File: src/rtl/layer_serializer.sv
// layer_serializer: captures one layer's parallel output vector in a single
// handshake and replays it one neuron per valid/ready transfer.
// Ports: i_clk, i_rst_n (sync, active-low); i_layer_data/i_layer_valid/
// o_layer_ready parallel input; o_data/o_valid/o_neuron_id/o_layer_id/i_ready
// serial output; o_done pulses once per finished vector.
// Option: LAYER_SERIALIZER_PRELOAD_EN adds a shadow buffer so the next
// vector can be accepted while the current one is still being sent.
module layer_serializer #(
   parameter int LAYER_ID   = 1,
   parameter int NUM_NEURON = 30,
   parameter int DATA_WIDTH = 16
) (
   input  logic                             i_clk,
   input  logic                             i_rst_n,
   input  logic [NUM_NEURON*DATA_WIDTH-1:0] i_layer_data,
   input  logic                             i_layer_valid,
   output logic                             o_layer_ready,
   output logic [DATA_WIDTH-1:0]            o_data,
   output logic                             o_valid,
   output logic [31:0]                      o_neuron_id,
   output logic [31:0]                      o_layer_id,
   input  logic                             i_ready,
   output logic                             o_done
);

   localparam int IW = (NUM_NEURON > 1) ? $clog2(NUM_NEURON) : 1;
   localparam logic [IW-1:0] LAST = IW'(NUM_NEURON - 1);

   typedef enum logic [1:0] {
      S_IDLE,
      S_SEND,
      S_DONE
   } state_t;

   state_t                state_q, state_d;
   logic [IW-1:0]         idx_q, idx_d;
   logic [DATA_WIDTH-1:0] vec   [NUM_NEURON];
   logic [DATA_WIDTH-1:0] act_q [NUM_NEURON];
   logic [DATA_WIDTH-1:0] act_d [NUM_NEURON];

   logic                  valid_q, valid_d;
   logic                  done_q, done_d;
   logic                  lready_q, lready_d;
   logic [DATA_WIDTH-1:0] data_q, data_d;
   logic [31:0]           nid_q, nid_d;
   logic [31:0]           lid_q, lid_d;

   logic                  xfer;
   logic                  take;

`ifdef LAYER_SERIALIZER_PRELOAD_EN
   logic [DATA_WIDTH-1:0] shd_q [NUM_NEURON];
   logic [DATA_WIDTH-1:0] shd_d [NUM_NEURON];
   logic                  sfull_q, sfull_d;
`endif

   always_comb begin
      for (int n = 0; n < NUM_NEURON; n++)
         vec[n] = i_layer_data[n*DATA_WIDTH +: DATA_WIDTH];
   end

   assign xfer = valid_q & i_ready;
   assign take = i_layer_valid & lready_q;

   always_comb begin
      state_d = state_q;
      idx_d   = idx_q;
      act_d   = act_q;
`ifdef LAYER_SERIALIZER_PRELOAD_EN
      shd_d   = shd_q;
      sfull_d = sfull_q;
`endif
      unique case (state_q)
         S_IDLE: begin
            if (take) begin
               act_d   = vec;
               idx_d   = '0;
               state_d = S_SEND;
            end
         end
         S_SEND: begin
            if (xfer) begin
               if (idx_q == LAST) state_d = S_DONE;
               else               idx_d   = idx_q + 1'b1;
            end
`ifdef LAYER_SERIALIZER_PRELOAD_EN
            if (take) begin
               shd_d   = vec;
               sfull_d = 1'b1;
            end
`endif
         end
         S_DONE: begin
            state_d = S_IDLE;
`ifdef LAYER_SERIALIZER_PRELOAD_EN
            // ready is low while the shadow is full, so the two
            // branches cannot both apply
            if (sfull_q) begin
               act_d   = shd_q;
               sfull_d = 1'b0;
               idx_d   = '0;
               state_d = S_SEND;
            end else if (take) begin
               act_d   = vec;
               idx_d   = '0;
               state_d = S_SEND;
            end
`endif
         end
         default: state_d = S_IDLE;
      endcase
   end

   // outputs are registered images of the next state
   always_comb begin
      valid_d  = (state_d == S_SEND);
      done_d   = (state_d == S_DONE);
`ifdef LAYER_SERIALIZER_PRELOAD_EN
      lready_d = (state_d == S_IDLE) | ~sfull_d;
`else
      lready_d = (state_d == S_IDLE);
`endif
      data_d   = valid_d ? act_d[idx_d] : '0;
      nid_d    = valid_d ? 32'(idx_d) : '0;
      lid_d    = valid_d ? 32'(LAYER_ID) : '0;
   end

   always_ff @(posedge i_clk) begin
      if (!i_rst_n) begin
         state_q  <= S_IDLE;
         idx_q    <= '0;
         valid_q  <= 1'b0;
         done_q   <= 1'b0;
         lready_q <= 1'b1;
         data_q   <= '0;
         nid_q    <= '0;
         lid_q    <= '0;
      end else begin
         state_q  <= state_d;
         idx_q    <= idx_d;
         valid_q  <= valid_d;
         done_q   <= done_d;
         lready_q <= lready_d;
         data_q   <= data_d;
         nid_q    <= nid_d;
         lid_q    <= lid_d;
      end
   end

   // vector storage needs no reset; state decides if it is meaningful
   always_ff @(posedge i_clk) begin
      act_q <= act_d;
   end

`ifdef LAYER_SERIALIZER_PRELOAD_EN
   always_ff @(posedge i_clk) begin
      shd_q <= shd_d;
      if (!i_rst_n) sfull_q <= 1'b0;
      else          sfull_q <= sfull_d;
   end
`endif

   assign o_valid       = valid_q;
   assign o_done        = done_q;
   assign o_layer_ready = lready_q;
   assign o_data        = data_q;
   assign o_neuron_id   = nid_q;
   assign o_layer_id    = lid_q;

endmodule

File: config.mk
export PLATFORM = ihp-sg13g2
export DESIGN_NAME = layer_serializer
export DESIGN_NICKNAME = d
export VERILOG_FILES = /design/src/rtl/layer_serializer.sv
export SDC_FILE = /design/constraint.sdc
export NUM_CORES = 1
export LEC_CHECK = 0
export BUFFER_PORTS_ARGS = -buffer_cell sg13g2_buf_2
export CORE_UTILIZATION = 47
export CTS_CLUSTER_SIZE = 8
export DETAILED_ROUTE_END_ITERATION = 10
export PLACE_DENSITY = 0.8
export SLEW_MARGIN = 20
export SYNTH_ARGS = -nofsm -noshare
export SYNTH_HDL_FRONTEND = slang
export SYNTH_SLANG_ARGS = --single-unit
File: constraint.sdc
create_clock -name i_clk -period 1.5 [get_ports i_clk]
set_input_delay 0.3 -clock i_clk [delete_from_list [all_inputs] [get_ports i_clk]]
set_output_delay 0.3 -clock i_clk [all_outputs]
set_load 0.03 [all_outputs]
# [Yosys cells after proc, flatten, opt, wreduce, memory -nomap -nowiden]
# Cells that the tools add are included.
[classes] addsub=1 order_cmp=1 n_eq_ne=4 n_mux=14 bitwise_logic=3 n_reduce_logical=3
[ops] op="$mux W480" n=2
[ops] op="$bmux W16 S5" n=1
[ops] op="$mux W16" n=2
[ops] op="$mux W5" n=3
[ops] op="$pmux W5 S2" n=1
[ops] op="$ge A6 B6 Y1 const B" n=1
[ops] op="$mux W2" n=3
[ops] op="$not A5 Y6" n=1
[ops] op="$add A5 B1 Y5 const B" n=1
[ops] op="$eq A5 B5 Y1 const B" n=1
[ops] op="$eq A2 B1 Y1 const B" n=2
[ops] op="$logic_not A2 Y1" n=2
[ops] op="$pmux W2 S2" n=1
[ops] op="$and A1 B1 Y1" n=2
[ops] op="$eq A2 B2 Y1 const B" n=1
[ops] op="$reduce_and A2 Y1" n=1
[ops] op="$mux W1" n=1
[word_totals] ff_bits=570

# [Longest topological paths before layout]
# Gate-level depths: netlist (run 1).
[logic_depth] ltp_word=8 depth_mapped=13 ltp_nobuf=9

# [Worst setup path after synthesis (run 1)]
# No wires, ideal clock.
[synth_timing] path_type="register to register" start="register state_q[0]" end="register data_q[10] (netlist: o_data[10])" arrival_ps=1622 t_required_ps=1376 setup_slack_ps=-246 path_stages_with_launch=12 n_path_buf=4 period_less_slack_ps=1746 cell_sequence="dfrbpq_1 buf_16 nor2b_2 nand4_1 o21ai_1 buf_4 buf_16 buf_16 mux2_1 mux4_1 nor2b_1 or4_1"
[synth_between] elab_chain_len=6 elab_cells_between_ends=14
[synth_rtl] element="from (decl)" line_no="35" text="state_t state_q, state_d;"
[synth_rtl] element="from (signal assigned)" line_no="139" text="state_q <= state_d;"
[synth_rtl] element="$eq A2 B1 Y1 or $logic_not A2 Y1 (tied branches)" line_no="73" text="unique case (state_q)"
[synth_rtl] element="$pmux W5 S2" line_no="73"
[synth_rtl] element="$not A5 Y6 (not written as such)" line_no="123" text="data_d = valid_d ? act_d[idx_d] : '0;"
[synth_rtl] element="$bmux W16 S5" line_no="123"
[synth_rtl] element="$mux W16 (not written as such) (2 in series)" line_no="123"
[synth_rtl] element="to (signal assigned)" line_no="144" text="data_q <= data_d;"
[synth_rtl] element="to (decl)" line_no="44" text="logic [DATA_WIDTH-1:0] data_q, data_d;"
# Several ways; a longest one is shown, not always the timed one. The select of a mux whose other input is x is not followed.
# A chain may end at the register's enable or synchronous reset.

==> results of run 1 <==
==> registers in the layout (all words and copies together), names as in the netlist <==
| name | cells |
|---|---|
| act_q | 480 |
| o_data | 16 |
| idx_q | 5 |
| o_neuron_id | 5 |
| state_q | 2 |
| o_layer_ready | 1 |
==> final timing paths <==
check,from,to,slack [ps],cells past startpoint
max reg2reg,state_q[0],o_data[5],-300,12
min,i_layer_data[11],act_q[475],170,2
min reg2reg,act_q[82],act_q[82],320,1
max,state_q[0],o_data[5],-300,12
==> layout make-up <==
type                    instances  area [sq um]
multi-input cells             854         15900
clock buffers                  82          3700
tie cells                     567          4120
fillers                      4139         33500
inverters                       6          45.4
flip-flops and latches        509         24900
repair buffers                848          9920
==> critical path, stage by stage, from the launching register on <==
cell	delay (ps)
dfrbpq_2	200
buf_1	80
nor3_2	120
buf_8	140
buf_2	90
buf_8	90
buf_16	80
buf_16	70
mux2_1	160
mux2_1	140
mux4_1	210
nor2b_2	120
or4_1	170
==> power by group <==
group,switching [uW],internal [uW]
logic,2440,3470
registers,513,21500
clock network,4090,7890
total,7050,32900
==> logic make-up after synthesis <==
group,Yosys count,share of synthesized area (%)
muxes,654,31.7
other,2,0.0331
and+or+nand+nor,144,3.00
DFF,509,56.9
AOI/OAI and AO/OA,56,1.33
buffers and inverters,179,6.97
==> through the flow <==
| stage | setup slack, ps | area (sq um) | power, uW |
|---|---|---|---|
| 2_1_floorplan | -99.0 | 48300 | 26000 |
| 3_3_place_gp | -462 | 53400 | 27400 |
| 3_5_place_dp | -666 | 53400 | 27700 |
| 4_1_cts | -326 | 57900 | 39800 |
| 5_1_grt | -459 | 58700 | 41100 |
| 6_report | -304 | 58700 | 39900 |
==> placed cells by master, fill, tap and decap left out, drive strengths merged <==
master,count
a21o,1
nor3,18
nand3,8
tiehi,509
o21ai,13
and2,6
nor2b,15
and3,1
or3,2
or2,3
a221oi,1
a22oi,23
nand2b,17
or4,10
nand3b,2
a21oi,18
nor2,38
tielo,58
buf,930
nand2,22
mux2,552
mux4,102
inv,6
dfrbpq,509
nand4,2
==> cell usage after synthesis, types with 10 or more instances <==
library cell  number  area share [%]
a22oi_1           23            0.57
buf_8             73             3.9
mux2_1           552              23
nor2_1            37            0.61
o21ai_1           13            0.27
buf_1             61             1.0
buf_16            10             1.0
a21oi_1           14            0.29
nor3_1            15            0.31
or4_1             10            0.33
nand2b_1          16            0.33
nand2_1           20            0.33
buf_4             23            0.76
nor2b_1           14            0.29
dfrbpq_1         509              57
mux4_1           102             8.9
==> per-layer routing <==
layer / vias up / GRT usage (%) / share of wire [%]
Metal5: - / 0 / 0
Metal4: 0 / 0.0912 / 2.0
Metal3: 242 / 17.9 / 43
Metal2: 7490 / 28.4 / 55
Metal1: 8199 / - / -
==> what timing repair did <==
item,in CTS,in global routing
setup buffers,22,25
pin swaps,13,18
endpoints found under the hold margin,0,0
hold buffers,0,0
gates resized for setup,93,65
endpoints found under the setup margin,22,17
==> metrics.cfg, run 1 <==
[sta]
fin_skew_ps = 14.1
setup_viol_count_final = 16
slew_headroom_pct = 91.4
fin_crit_sh_pct = 120
worst_slack_ps = -304
tns_ps = -4210
hold_slack_ps = 172
fin_crit_ps = 1800
finalHoldViolations = 0
timing.fmax_mhz = 554
rsz0062_at_grt = yes
drv_fanout = 1
worst_slew_pin_slew_ps = 216
maxSlewViolCount = 0

[placement]
place.port_buffers = 508
gp_congestion = 0.586
place_inst = 2744
hpwlAfterDp_um = 83600

[logic_synthesis]
synth_warnings = 1
syn_avg_cell_area_sq_um = 28.4
synth_area_sq_um = 43800
seq_area_frac_synth_pct = 56.9
ys_types = 36
synth_cells = 1544
synth-main-ff-cell = dfrbpq_1
ys_ff_latch = 509

[detailed_routing]
totalWireLength_um = 104000
routedWlPerCell_um = 36.1
drtAntennaViolNets = 0
drt_iter0_markers = 648
metal4_length_um = 2070
wl_metal2_um = 57200
vias_per_cell = 5.56
metal3_length_um = 44300
drtPass1Iterations = 4
drc = 0
vias = 15900

[die]
initial_utilization_pct = 47.5
fp.dieH_um = 340
design.core.area_sq_um = 92200
fp.dieW_um = 340
io_pins = 567
tap_cells = 0
dieArea_sq_um = 116000
rows = 80

[grt]
antenna_found_initial = 0
grt_pass1_vias = 17600
overflow = 0
grt_pass1_wl_um = 147000
grt_max_degree = 17
gr-usage-all-layers_pct = 11.3

[pwr]
leakage_uw = 2.63
ir_drop_v = 0.0185
cellPowerDensity_nw_per_um2 = 680

[worst_hold_path]
hold_class = primary input to register

[run_status]
violations = max-fanout violations, negative setup slack
status = complete, but fails checks

[cts]
cts_tree = built
cts.sinks = 509
path_clk_slew_ps = 20
cts_buffers = 81
htreeDepth = 4
root_buffer = buf_16
cts_buffer_depth = 3
insertion_delay_ps = 330

[critical_path]
crit_type = register to register
startpoint_type = register
end_kind = register
critPathArrivalTime_ps = 2010
cp.required_ps = 1700
cp_max_fo = 8

[finish]
layout-drive-gt1-share_pct = 29.6
area_growth_pct = 34.0
diodes = 0
fin_cells = 2866
nNetsFinal = 3351
utilization_pct = 63.7

[flow_run]
max_cap_viol_count = 0

Power figures use the tool's default switching activity.
==> run 2, diff against run 1 <==
--- a/config.mk
+++ b/config.mk
@@ -6,6 +6,7 @@
 export NUM_CORES = 1
 export LEC_CHECK = 0
 export BUFFER_PORTS_ARGS = -buffer_cell sg13g2_buf_2
+export CORE_MARGIN = 35
 export CORE_UTILIZATION = 47
 export CTS_CLUSTER_SIZE = 8
 export DETAILED_ROUTE_END_ITERATION = 10
==> metrics.cfg, run 2 (synthesized netlist as in run 1, its figures left out) <==
[run_status]
status = complete, but fails checks
violations = max-fanout violations, negative setup slack

[critical_path]
cp_slowest_stage_delay_ps = 260
critPathArrivalTime_ps = 2010
cp.required_ps = 1710
slowest_stage = mux4_1
crit_type = register to register
r2r_slack_ps = -310
critPathTopFamily = multiplexers
path_buf_inv = 5
crit_path_cell_trace = nand2_2 -> nor3_2 -> buf_8 -> buf_16 -> buf_16 -> buf_16 -> buf_16 -> mux2_1 -> mux2_1 -> mux4_1 -> nor2b_2 -> or4_1
end_kind = register
cp_common_cell = buf_16
startpoint_type = register
cp_max_fo = 8

[cts]
cts_tree = built
cts_buffers = 81
insertion_delay_ps = 330
root_buffer = buf_16
cts_buffer_depth = 3
path_clk_slew_ps = 30
cts.sinks = 509
postCtsHoldBufs = 0
htreeDepth = 4

[finish]
seqCellArea_sq_um = 24900
nNetsFinal = 3357
final_cell_mix = 559 x buf_2, 550 x mux2_1, 509 x tiehi, 505 x dfrbpq_1, 149 x buf_1
largest_register = act_q
utilization_pct = 63.3
layout-drive-gt1-share_pct = 29.1
area_growth_pct = 33.3
fill_cells = 4212
largest_reg_flops = 480
multi_input_area_sq_um = 15900
final_common_cell = buf_2
diodes = 0
fin_cells = 2872

[sta]
fin_crit_sh_pct = 120
worst_slack_ps = -305
slew_headroom_pct = 90.4
setup_viol_count_final = 16
fin_crit_ps = 1810
timing.fmax_mhz = 554
worst_slew_pin_slew_ps = 241
drv_fanout = 1
finalHoldViolations = 0
fin_skew_ps = 8.07
maxSlewViolCount = 0
rsz0062_at_grt = yes

[grt]
grt_max_degree = 17
gr-usage-all-layers_pct = 10.3
antenna_found_initial = 1
grt_pass1_wl_um = 158000
grt_pass1_vias = 17900
overflow = 0

[placement]
place.port_buffers = 508
place_inst = 2759
gp_congestion = 0.613
hpwlAfterDp_um = 96300

[die]
fp.dieW_um = 375
rows = 80
fp.dieH_um = 375
tap_cells = 0
io_pins = 567
design.core.area_sq_um = 92200
dieArea_sq_um = 141000
initial_utilization_pct = 47.5

[detailed_routing]
vias_per_cell = 5.63
routedWlPerCell_um = 40.0
drc = 0
metal3_length_um = 50700
wl_metal2_um = 61700
drtAntennaViolNets = 0
totalWireLength_um = 115000
metal4_length_um = 2400
drt_iter0_markers = 846
vias = 16200
drtPass1Iterations = 4

[worst_hold_path]
hold_class = primary input to register

[pwr]
leakage_uw = 2.63
ir_drop_v = 0.0165
cellPowerDensity_nw_per_um2 = 684

[flow_run]
max_cap_viol_count = 0

-- run 2: layout make-up --
type	count	area share, %
flip-flops and latches	509	42.7
multi-input cells	854	27.3
repair buffers	854	16.5
tie cells	567	7.05
clock buffers	82	6.33
inverters	6	0.0777
-- run 2: metrics by stage --
stage	power, uW	setup WS [ps]	hold WS [ps]	area, sq um	TNS, ps
after detailed placement	27600	-809	311	53300	-22260
after global placement	27300	-535	310	53300	-7220
after global routing	41000	-381	90.6	58400	-5220
final	39900	-305	175	58400	-3740
after CTS	39900	-293	100	58100	-3980
after floorplan	26000	-99.0	300	48300	-966
-- run 2: path summary, 6_finish.rpt --
kind,to,cells past startpoint,from
min,act_q[379],2,i_layer_data[107]
max reg2reg,o_data[3],12,o_layer_ready
min reg2reg,act_q[264],1,act_q[264]
max,o_data[3],12,o_layer_ready
-- run 2: what timing repair did --
item	4_1_cts	5_1_grt
setup buffers	25	8
pin swaps	11	16
setup endpoints to repair	17	21
resized for setup	134	36
-- run 2: per-layer routing --
layer   track usage (%)  vias up  part of all wire [%]
Metal5                0        -                 0.012
Metal4            0.202        2                   2.1
Metal3             16.6      266                    44
Metal2             25.0     7661                    54
Metal1                -     8237                     -
-- run 2: report_power, final --
part,internal (uW),switching [uW],total (uW)
Clock,7890,4110,12000
Combinational,3460,2440,5900
Sequential,21500,512,22000
Total,32900,7070,39900
==> run 3, diff against run 2 <==
--- a/config.mk
+++ b/config.mk
@@ -6,11 +6,13 @@
 export NUM_CORES = 1
 export LEC_CHECK = 0
 export BUFFER_PORTS_ARGS = -buffer_cell sg13g2_buf_2
+export CELL_PAD_IN_SITES_DETAIL_PLACEMENT = 1
+export CELL_PAD_IN_SITES_GLOBAL_PLACEMENT = 2
 export CORE_MARGIN = 35
-export CORE_UTILIZATION = 47
+export CORE_UTILIZATION = 37
 export CTS_CLUSTER_SIZE = 8
 export DETAILED_ROUTE_END_ITERATION = 10
-export PLACE_DENSITY = 0.8
+export PLACE_DENSITY_LB_ADDON = 0.15
 export SLEW_MARGIN = 20
 export SYNTH_ARGS = -nofsm -noshare
 export SYNTH_HDL_FRONTEND = slang
==> metrics.cfg, run 3 (synthesized netlist as in run 1, its figures left out) <==
[run_status]
status = complete, but fails checks
violations = max-fanout violations, negative setup slack

[critical_path]
cp_slowest_stage_delay_ps = 260
worst-path-stages = 12
end_kind = register
startpoint_type = register
cp_common_cell = buf_4
crit_path_cell_trace = nand3_1 -> nor3_1 -> nand3b_1 -> buf_4 -> buf_4 -> buf_4 -> buf_16 -> buf_8 -> mux4_1 -> a22oi_1 -> o21ai_1 -> or3_1
r2r_start = idx_q[3]
critPathArrivalTime_ps = 2000
cp-endpoint = o_data[14]
critPathTopFamily = simple AND/OR/NAND/NOR gates
slowest_stage = mux4_1
path_buf_inv = 5
r2r_slack_ps = -280
worstSetupStartpoint = idx_q[3]
cp.required_ps = 1720
crit_type = register to register
rr_endpoint = o_data[14]
cp_max_fo = 7
rr_worst_depth = 12

[detailed_routing]
drtPass1Iterations = 4
wl_metal2_um = 61600
metal3_length_um = 55400
vias_per_cell = 5.32
dr.max_layer_used = Metal5
drt_iter0_markers = 540
totalWireLength_um = 118000
drtAntennaViolNets = 0
drc = 0
vias = 15400
metal4_length_um = 871
routedWlPerCell_um = 40.8

[cts]
htreeDepth = 4
postCtsHoldBufs = 0
cts.sinks = 509
cts_buffer_depth = 3
path_clk_slew_ps = 20
root_buffer = buf_16
cts_tree = built
cts_buffers = 81
insertion_delay_ps = 340

[grt]
antenna_found_initial = 0
grt_pass1_wl_um = 162000
overflow = 0
grt_max_degree = 17
grt_pass1_vias = 18200
gr-usage-all-layers_pct = 8.72

[placement]
dpl-instance-area_sq_um = 53900
hpwlAfterDp_um = 99200
gp_congestion = 0.583
pre_cts_ws_ps = -778
place.port_buffers = 508

[sta]
maxSlewViolCount = 0
fin_crit_sh_pct = 119
fin_crit_ps = 1780
worst_slack_ps = -285
worst_slew_pin_slew_ps = 201
finalHoldViolations = 0
rsz0062_at_grt = yes
fin_skew_ps = 11.9
slew_headroom_pct = 92.0
drv_fanout = 1
hold_slack_ps = 170
setup_viol_count_final = 16
timing.fmax_mhz = 560

[die]
initial_utilization_pct = 37.5
fp.dieH_um = 414
rows = 90
dieArea_sq_um = 171000
fp.dieW_um = 414
tap_cells = 0
io_pins = 567
design.core.area_sq_um = 117000

[finish]
fill_cells = 7049
final_cell_mix = 553 x buf_2, 545 x mux2_1, 509 x tiehi, 504 x dfrbpq_1, 155 x buf_1
largest_reg_flops = 480
largest_register = act_q
area_growth_pct = 35.0
fin_area_sq_um = 59100
diodes = 0
final_common_cell = buf_2
utilization_pct = 50.6
nNetsFinal = 3374
layout-drive-gt1-share_pct = 29.8

[flow_run]
max_cap_viol_count = 0

[pwr]
cellPowerDensity_nw_per_um2 = 675
power_uw = 39900
leakage_uw = 3.89
ir_drop_v = 0.0140

[worst_hold_path]
min_path_cells = 2
hold_class = primary input to register

## run 3: changes by cell type in the layout (fill, tap and decap cells not counted), sizes merged
cell,previous run,this run
buf,936,953
## run 3: where the power goes
part / total, uW / internal, uW / switching, uW
Clock: 12000 / 7890 / 4150
Sequential: 22000 / 21500 / 460
Combinational: 5930 / 3560 / 2380
Total: 39900 / 33000 / 6980
## run 3: layout make-up
class	count	area [sq um]	area share (%)
Clock buffer	82	3700	6.25
Inverter	6	45.4	0.0767
Multi-Input combinational cell	854	16000	27.0
Sequential cell	509	24900	42.2
Tie cell	567	4120	6.96
Timing Repair Buffer	871	10400	17.5
## run 3: layer usage
metal	up-vias	GRT usage, %
Metal5	-	0
Metal2	7015	20.2
Metal3	83	15.0
Metal4	2	0.0868
Metal1	8277	-
## run 3: repair_timing
item                                    CTS  global route
pin swaps                                23            23
gates cloned                              0             0
hold endpoints to repair                  0             0
resized for setup                       110            64
setup buffers                            20            16
endpoints found under the setup margin   38            16
## run 3: worst min path at each step
stage                                 start    endpoint  slack [ps]
after floorplan                  act_q[193]  act_q[193]         300
after global placement           act_q[263]  act_q[263]         310
after global routing       i_layer_data[96]  act_q[368]          90
after CTS                 i_layer_data[166]  act_q[310]         100
final                      i_layer_data[96]  act_q[368]         170
after detailed placement          act_q[94]   act_q[94]         310
## run 3: metrics by stage
step,TNS (ps),instances
6_report,-4000,2889
5_1_grt,-5650,2889
4_1_cts,-4590,2875
3_5_place_dp,-17630,2774
3_3_place_gp,-11700,2773
2_1_floorplan,-966,2109
